[config.mk]
export PLATFORM = asap7
export DESIGN_NAME = current_filter_scheduler
export DESIGN_NICKNAME = d
export VERILOG_FILES = /design/src/rtl/current_filter_scheduler.sv
export SDC_FILE = /design/constraint.sdc
export NUM_CORES = 1
export LEC_CHECK = 0
export BUFFER_PORTS_ARGS = -buffer_cell BUFx2_ASAP7_75t_R
export CAP_MARGIN = 20
export CORE_AREA = 1 1 16 16.2
export CORNER = TC
export CTS_CLUSTER_SIZE = 30
export DETAILED_ROUTE_END_ITERATION = 7
export DIE_AREA = 0 0 17 17.2
export PLACE_DENSITY = 0.77
export SYNTH_ARGS = -nofsm -noshare
export SYNTH_HDL_FRONTEND = slang
export SYNTH_SLANG_ARGS = --single-unit
export TNS_END_PERCENT = 20
[constraint.sdc]
# times in ps, capacitances in fF
create_clock -name clk -period 540 [get_ports clk]
set_clock_uncertainty 15 [all_clocks]
set_input_delay 54 -clock clk [delete_from_list [all_inputs] [get_ports clk]]
set_output_delay 54 -clock clk [all_outputs]
set_load 1 [all_outputs]
[src/rtl/current_filter_scheduler.sv]
// -----------------------------------------------------------------------------
// current_filter_scheduler
//
// Frame scheduler in front of the shared multichannel current FIR filter.
// Per-channel ADC strobes arrive at any time. They are latched into sample
// registers and aligned to an internal frame counter. Once per frame the
// packed sample vector goes to the filter over valid/ready. The filtered
// vector is then captured and shown to the current loop as a one-cycle
// out_valid pulse.
//
// Optional feature macro: CURRENT_SCHED_STATS_EN
//   defined   -> overrun_count / missing_count saturating statistics are built
//   undefined -> both statistics ports are tied to 0 (frame dropping and
//                out_missing are unaffected)
//
// Ports
//   clk, reset       clock; asynchronous active-high reset
//   enable           run the frame counter (0 holds it at 0)
//   adc_data         {ch0,ch1,...}, ch0 in the MSB slice
//   adc_strobe       bit i pulses when channel i of adc_data is valid
//   flt_in_*         packed vector handshake towards the filter
//   flt_out_*        filtered vector handshake from the filter
//   out_data         filtered vector, held until the next out_valid
//   out_valid        one-cycle pulse when out_data updates
//   out_missing      channels that had no strobe in out_data's frame
//   overrun_count    saturating count of dropped frames
//   missing_count    saturating count of missing channel-samples
// -----------------------------------------------------------------------------
module current_filter_scheduler #(
    parameter int DATA_WIDTH   = 16,
    parameter int CHANNELS     = 3,
    parameter int FRAME_CYCLES = 2000
) (
    input  logic                           clk,
    input  logic                           reset,
    input  logic                           enable,
    input  logic [CHANNELS*DATA_WIDTH-1:0] adc_data,
    input  logic [CHANNELS-1:0]            adc_strobe,
    output logic [CHANNELS*DATA_WIDTH-1:0] flt_in_data,
    output logic                           flt_in_valid,
    input  logic                           flt_in_ready,
    input  logic [CHANNELS*DATA_WIDTH-1:0] flt_out_data,
    input  logic                           flt_out_valid,
    output logic                           flt_out_ready,
    output logic [CHANNELS*DATA_WIDTH-1:0] out_data,
    output logic                           out_valid,
    output logic [CHANNELS-1:0]            out_missing,
    output logic [7:0]                     overrun_count,
    output logic [15:0]                    missing_count
);

    localparam int VW = CHANNELS * DATA_WIDTH;
    localparam int CW = (FRAME_CYCLES > 1) ? $clog2(FRAME_CYCLES) : 1;
    localparam logic [CW-1:0] LAST_CNT = CW'(FRAME_CYCLES - 1);

    generate
        if (FRAME_CYCLES < 4) begin : g_bad_frame
            $error("current_filter_scheduler: FRAME_CYCLES must be >= 4");
        end
    endgenerate

    typedef enum logic [1:0] {
        S_COLLECT  = 2'd0,
        S_DISPATCH = 2'd1,
        S_WAIT     = 2'd2
    } state_t;

    state_t                  state;
    logic [CW-1:0]           cnt;
    logic                    frame_end;
    logic                    dispatch_fire;
    logic [DATA_WIDTH-1:0]   sample [CHANNELS];
    logic [CHANNELS-1:0]     got;
    logic [CHANNELS-1:0]     miss;
    logic [CHANNELS-1:0]     miss_now;
    logic [VW-1:0]           dispatch_vec;

    assign frame_end     = enable && (cnt == LAST_CNT);
    assign dispatch_fire = frame_end && (state == S_COLLECT);

    // A strobe on the frame_end cycle still belongs to the ending frame,
    // so it counts as "got" and its value bypasses the sample register.
    assign miss_now = ~(got | adc_strobe);

    generate
        for (genvar gi = 0; gi < CHANNELS; gi++) begin : g_ch
            localparam int LO = (CHANNELS - 1 - gi) * DATA_WIDTH;
            assign dispatch_vec[LO +: DATA_WIDTH] =
                adc_strobe[gi] ? adc_data[LO +: DATA_WIDTH] : sample[gi];
        end
    endgenerate

    // Frame counter: free-running 0..FRAME_CYCLES-1 while enabled.
    always_ff @(posedge clk or posedge reset) begin
        if (reset) begin
            cnt <= '0;
        end else if (!enable) begin
            cnt <= '0;
        end else if (cnt == LAST_CNT) begin
            cnt <= '0;
        end else begin
            cnt <= cnt + 1'b1;
        end
    end

    // Sample capture runs in every state. got[] is cleared on every
    // frame_end, including dropped (overrun) frames, so a strobe on the
    // frame_end cycle is consumed by the ending frame.
    always_ff @(posedge clk or posedge reset) begin
        if (reset) begin
            for (int i = 0; i < CHANNELS; i++) begin
                sample[i] <= '0;
            end
            got <= '0;
        end else begin
            for (int i = 0; i < CHANNELS; i++) begin
                if (adc_strobe[i]) begin
                    sample[i] <= adc_data[(CHANNELS-1-i)*DATA_WIDTH +: DATA_WIDTH];
                end
            end
            got <= frame_end ? '0 : (got | adc_strobe);
        end
    end

    // Dispatch / capture FSM with registered outputs.
    always_ff @(posedge clk or posedge reset) begin
        if (reset) begin
            state        <= S_COLLECT;
            flt_in_data  <= '0;
            flt_in_valid <= 1'b0;
            miss         <= '0;
            out_data     <= '0;
            out_valid    <= 1'b0;
            out_missing  <= '0;
        end else begin
            out_valid <= 1'b0;
            case (state)
                S_COLLECT: begin
                    if (frame_end) begin
                        flt_in_data  <= dispatch_vec;
                        miss         <= miss_now;
                        flt_in_valid <= 1'b1;
                        state        <= S_DISPATCH;
                    end
                end
                S_DISPATCH: begin
                    if (flt_in_ready) begin
                        flt_in_valid <= 1'b0;
                        state        <= S_WAIT;
                    end
                end
                S_WAIT: begin
                    if (flt_out_valid) begin
                        out_data    <= flt_out_data;
                        out_missing <= miss;
                        out_valid   <= 1'b1;
                        state       <= S_COLLECT;
                    end
                end
                default: begin
                    flt_in_valid <= 1'b0;
                    state        <= S_COLLECT;
                end
            endcase
        end
    end

    // Pure state decode; the only output with no register in front of it.
    assign flt_out_ready = (state == S_WAIT);

`ifdef CURRENT_SCHED_STATS_EN
    logic        overrun_fire;
    logic [15:0] miss_pop;
    logic [16:0] missing_sum;

    // frame_end while a transaction is still in flight drops that frame.
    assign overrun_fire = frame_end && (state != S_COLLECT);

    always_comb begin
        miss_pop = '0;
        for (int i = 0; i < CHANNELS; i++) begin
            miss_pop = miss_pop + 16'(miss_now[i]);
        end
    end

    assign missing_sum = {1'b0, missing_count} + {1'b0, miss_pop};

    always_ff @(posedge clk or posedge reset) begin
        if (reset) begin
            overrun_count <= '0;
            missing_count <= '0;
        end else begin
            if (overrun_fire && (overrun_count != 8'hFF)) begin
                overrun_count <= overrun_count + 8'd1;
            end
            if (dispatch_fire) begin
                missing_count <= missing_sum[16] ? 16'hFFFF : missing_sum[15:0];
            end
        end
    end
`else
    assign overrun_count = '0;
    assign missing_count = '0;
`endif

endmodule

==> impl_metrics.ini, run 1 <==
[outcome]
status = finished clean

[worst_setup_path]
crit_type = reg2reg
cp-start-kind = flop
cp_max_fo = 51
arrival_ps = 439
critPathCaptureType = flop
cp.required_ps = 587
rrSetupSlack_ps = 148

[routing]
ant_nets = 0
post_drt_wl_per_cell_um = 1.788
first_pass_iters = 4
m3_length_mm = 1.164
vias = 8081
wl_m2_um = 816
via_per_inst = 6.103
wl_m4_um = 304
drt-total-wl_mm = 2.367
drt_iter0_drc = 136
drc = 0

[sta]
rsz0062_at_grt = no
final.min_clock_period_ps = 391.8
maxSlewHeadroom = 0.05633
tns_ps = 0
period_share = 0.7255
finalMaxSlewViolations = 0
final-hold-violation-count = 0
worst_pin_slew_ps = 302.0
holdWs_ps = 2.942
timing.fmax_ghz = 2.552
setup_viol = 0

[global_route]
grt_remaining_overflow = 0
grt_use_total = 0.09808
grt_pass1_wl_mm = 3.746
grt_max_degree = 102
first_global_vias = 7787

[floorplan]
die_w_um = 17
die_area_sq_um = 292.4
row_count = 56
start_util = 0.4709
core_area_sq_um = 226.2
fp.dieH_um = 17.20
io_pins = 230

[layout]
syn_to_final_growth_pct = 36.31
n_antenna_cell = 0
fin_nets = 1303
drive_above_1_share = 0.4579

[logic_synthesis]
ys_types = 25
synth_cells = 694
synth.area.top_cells = DFFASRHQNx1 (60%), OA21x2 (9.6%), INVx1 (4.6%)
yosysTopAreaCell = DFFASRHQNx1
yosys.area_share.simple = 0.1554
ys.flop_type = DFFASRHQNx1
ys_seq_area_frac = 0.5980
synth-seq-cells = 168
synth_common_cells = DFFASRHQNx1 (168), INVx1 (111), OA21x2 (100)
yosysWarnings = 1
avgSynthCellArea_sq_um = 0.1534
synth_most_common_cell = DFFASRHQNx1
synthAdderAreaFrac = 0
synth_comb_area_leader = simple AND/OR/NAND/NOR gates
synth_compound_area_frac = 0.1476
synth_xor_area_frac = 0.004518
netlist_area_sq_um = 106.5
async_flop_share = 1.000
netlist.area_leader.share = 0.5980

[pwr]
p_leak_nw = 98.26
vdd_ir_drop_max_uv = 2126
power_switching_uw = 216.5
switching_share = 0.2873
p_clk_frac = 0.421
p_per_area_mw_per_mm2 = 5193
p_comb_frac = 0.162
seqPwrFrac = 0.417
intPower_uw = 537.1

[clock_tree]
htreeDepth = 4
cts_buffers = 17
clk_latency_ps = 84
root_buffer = BUFx4
clkTransAtPathRegs_ps = 17
cts_tree = done
cts_sinks = 168
cts_post_setup_buffers_inserted = 0
clockBufferDepth = 2

[place]
hpwl_mm = 1.500
port_buffers = 205
place.gp.congestion = 0.5507

[job]
maxCapViolCount = 0

[min_path]
hp-class = in2async
==> cell usage in the layout (no fill, tap or decap), types with 4 or more instances in the layout <==
cell type,synthesis,final
OA21x2,100,100
BUFx2,53,357
NOR2x1,50,50
OR3x1,55,55
INVx5,0,4
AND3x1,6,6
BUFx10,0,19
AO21x1,50,50
NAND2x1,9,9
DFFASRHQNx1,168,168
AND4x1,4,4
OAI21x1,6,6
TIELOx1,1,24
OR4x1,7,7
OR2x2,49,49
INVx1,111,109
TIEHIx1,1,168
==> critical path: stages, from the launching register on <==
cell	delay [ps]
DFFASRHQNx1	76
OR4x1	65
OR4x2	58
NOR2x2	86
OA21x2	49
==> area by class of cell <==
type,count,area [sq um]
Fill cell,1085,81.01
Sequential cell,168,63.69
Multi-Input combinational cell,348,32.75
Timing Repair Buffer,361,26.51
Tie cell,192,8.398
Inverter,111,4.913
Clock buffer,22,4.228
Tap cell,112,3.266
Clock inverter,10,1.414
==> kinds of logic (layout without fill, tap and decap cells) <==
kind of cell,count (synthesis),in the layout
XOR/XNOR,3,3
other,2,192
buffers and inverters,176,504
AND/OR/NAND/NOR,186,186
flip-flops,168,168
AO/OA/AOI/OAI,159,159
==> layer usage <==
metal  up-vias  track usage  share of wire
M7           -            0              0
M3         589       0.1950           0.49
M6           0            0              0
M1        2983            -              -
M2        4381       0.2288           0.34
M5           0      0.02763          0.035
M4         128      0.03332           0.13
==> per-stage QoR <==
stage               instance area, sq um  total power, mW  worst slack, ps    util  std cells
finish                             145.2           0.7538            148.2  0.6418       1324
global route                       145.2           0.7744            140.1  0.6418       1324
CTS                                145.0           0.7550            156.5  0.6412       1322
detailed placement                 128.5           0.4227            158.1  0.5682       1141
global placement                   128.5           0.4215            161.9  0.5682       1141
floorplan                          114.8           0.3906            13.39       -        884
==> power groups by stage <==
stage / combinational, mW / clock [mW] / sequential, mW
after global routing: 0.129 / 0.331 / 0.315
after global placement: 0.101 / 0 / 0.320
after CTS: 0.121 / 0.320 / 0.314
after floorplan: 0.0693 / 0 / 0.321
after detailed placement: 0.102 / 0 / 0.321
final: 0.122 / 0.318 / 0.314
==> sequential cells by signal, indices dropped and copies added (netlist names) <==
register	flops
state	2
miss	3
sample	48
out_missing	3
got	3
flt_in_valid	1
cnt	11
out_valid	1
out_data	48
flt_in_data	48
==> final timing paths <==
check,depth (start not counted),start,to
max,4,cnt[0],flt_in_data[22]
min,3,reset,out_data[46]
max reg2reg,4,cnt[0],flt_in_data[22]
min reg2reg,1,miss[1],miss[1]
max in group asynchronous,4,reset,out_data[17]
min in group clk,4,flt_in_ready,state[0]
==> repair_timing <==
item	CTS	global route
hold endpoints to repair	109	10
hold buffers	149	2
gates resized for setup	0	0
No activity file was read; power rests on OpenSTA's default activity.
==> inputs of run 2 (changes only) <==
--- a/config.mk
+++ b/config.mk
@@ -7,12 +7,12 @@
 export LEC_CHECK = 0
 export BUFFER_PORTS_ARGS = -buffer_cell BUFx2_ASAP7_75t_R
 export CAP_MARGIN = 20
-export CORE_AREA = 1 1 16 16.2
+export CORE_AREA = 1 1 15.2 15.4
 export CORNER = TC
 export CTS_CLUSTER_SIZE = 30
 export DETAILED_ROUTE_END_ITERATION = 7
-export DIE_AREA = 0 0 17 17.2
-export PLACE_DENSITY = 0.77
+export DIE_AREA = 0 0 16.2 16.4
+export PLACE_DENSITY = 0.81
 export SYNTH_ARGS = -nofsm -noshare
 export SYNTH_HDL_FRONTEND = slang
 export SYNTH_SLANG_ARGS = --single-unit
==> constraint.sdc (replaced) <==
# times in ps, capacitances in fF
create_clock -name clk -period 390 [get_ports clk]
set_clock_uncertainty 15 [all_clocks]
set_input_delay 39 -clock clk [delete_from_list [all_inputs] [get_ports clk]]
set_output_delay 39 -clock clk [all_outputs]
set_load 1 [all_outputs]
==> impl_metrics.ini, run 2 (synthesized netlist as in run 1, its figures left out) <==
[worst_setup_path]
path_depth = 5
cp_max_fo = 37
cp.required_ps = 439
arrival_ps = 382
cp-start-kind = flop
cp_top_family = simple AND/OR/NAND/NOR gates
critPathLaunch = cnt[0]
rrSetupSlack_ps = 57
critPathCaptureType = flop
endpoint = flt_in_data[19]
rr_worst_depth = 5
slowest_stage = DFFASRHQNx1
rr_startpoint = cnt[0]
timing.rr.end = flt_in_data[19]
max_stage_delay_ps = 77
crit_type = reg2reg
crit_buf_inv = 1
crit_path_cell_trace = OR4x1 > OR4x2 > NOR2x2 > BUFx10 > OA21x2

[layout]
largestRegisters = flt_in_data x48, out_data x48, sample x48
n_antenna_cell = 0
drive_above_1_share = 0.5015
fin_nets = 1409
final_cell_mix = BUFx2 (457), DFFASRHQNx1 (168), TIEHIx1 (168)
syn_to_final_growth_pct = 43.85
final_common_cell = BUFx2
utilization = 0.7567

[routing]
drt-total-wl_mm = 2.563
vias = 8732
m3_length_mm = 1.293
drc = 0
wl_m2_um = 801
ant_nets = 0
drt_iter0_drc = 140
first_pass_iters = 4
via_per_inst = 6.132
post_drt_wl_per_cell_um = 1.800
wl_m4_um = 361

[sta]
final-hold-violation-count = 0
period_share = 0.8546
rsz0062_at_grt = no
postLayoutSetupSlackWorst_ps = 56.70
final.min_clock_period_ps = 333.3
timing.fmax_ghz = 3.000
maxSlewHeadroom = 0.5068
worst_pin_slew_ps = 157.8
setup_viol = 0
tns_ps = 0
finalMaxSlewViolations = 0

[global_route]
grt_use_total = 0.1143
use_m4 = 0.03514
top_usage_layer = M2
grtUsagem2 = 0.2624
first_global_vias = 8086
m3_usage = 0.2345
grt_pass1_wl_mm = 3.948
grt_remaining_overflow = 0
grt_max_degree = 74

[clock_tree]
cts_buffers = 17
clockBufferDepth = 2
cts_post_setup_buffers_inserted = 0
cts_hold_buf = 236
root_buffer = BUFx4
cts_tree = done
htreeDepth = 4
clk_latency_ps = 84
cts_sinks = 168
clkTransAtPathRegs_ps = 17
cts_resized = 0

[place]
place.gp.congestion = 0.5457
port_buffers = 205
dp_slack_ps = 67.16
hpwl_mm = 1.527

[min_path]
hold_start = flt_in_ready
hp-class = in2reg

[floorplan]
fp.dieH_um = 16.40
die_area_sq_um = 265.7
start_util = 0.5260
row_count = 53
die_w_um = 16.20
core_area_sq_um = 202.5
io_pins = 230

[job]
maxCapViolCount = 0

[pwr]
vdd_ir_drop_max_uv = 4430
total_power_mw = 1.062
p_per_area_mw_per_mm2 = 6934
p_leak_nw = 106.9

[outcome]
status = finished clean
[run 2: changes by cell type in the layout (fill, tap and decap cells not counted), sizes merged]
cell     change
BUF        +103
CKINVDC      +1
INV          +2
[run 2: power breakdown]
| part | internal [mW] | total, mW | switching (mW) |
|---|---|---|---|
| clock network | 0.221 | 0.433 | 0.212 |
| registers | 0.421 | 0.435 | 0.0133 |
| logic | 0.102 | 0.194 | 0.0917 |
[run 2: worst min-delay path by stage]
stage | to | depth (start not counted) | slack [ps]
floorplan | cnt[4] | 1 | 26
global placement | miss[2] | 1 | 43
detailed placement | miss[1] | 1 | 44
CTS | out_data[9] | 3 | -22
global route | state[0] | 5 | 3
finish | state[0] | 5 | 9
[run 2: worst register-to-register path: stages (launching register included)]
cell and delay [ps]:
DFFASRHQNx1 77, OR4x1 46, OR4x2 54, NOR2x2 35, BUFx10 51, OA21x2 35
[run 2: through the flow]
step | cell area (sq um) | hold slack (ps) | cells
finish | 153.2 | 8.866 | 1424
global route | 153.2 | 2.871 | 1424
CTS | 152.0 | -22.32 | 1408
detailed placement | 129.1 | 43.70 | 1140
global placement | 129.1 | 43.47 | 1140
floorplan | 114.8 | 25.82 | 884
[run 2: area by class of cell]
class,instances,area [sq um]
flip-flops and latches,168,63.69
fillers,895,49.27
tie cells,192,8.398
clock buffers,19,3.776
clock inverters,13,1.983
multi-input cells,348,32.75
well taps,106,3.091
repair buffers,467,34.60
inverters,111,4.913
[run 2: metal layers]
layer,up-vias,part of all wire
M1,3195,-
M4,122,0.14
M2,4654,0.31
M6,0,0
M3,761,0.50
M5,0,0.041
M7,-,0
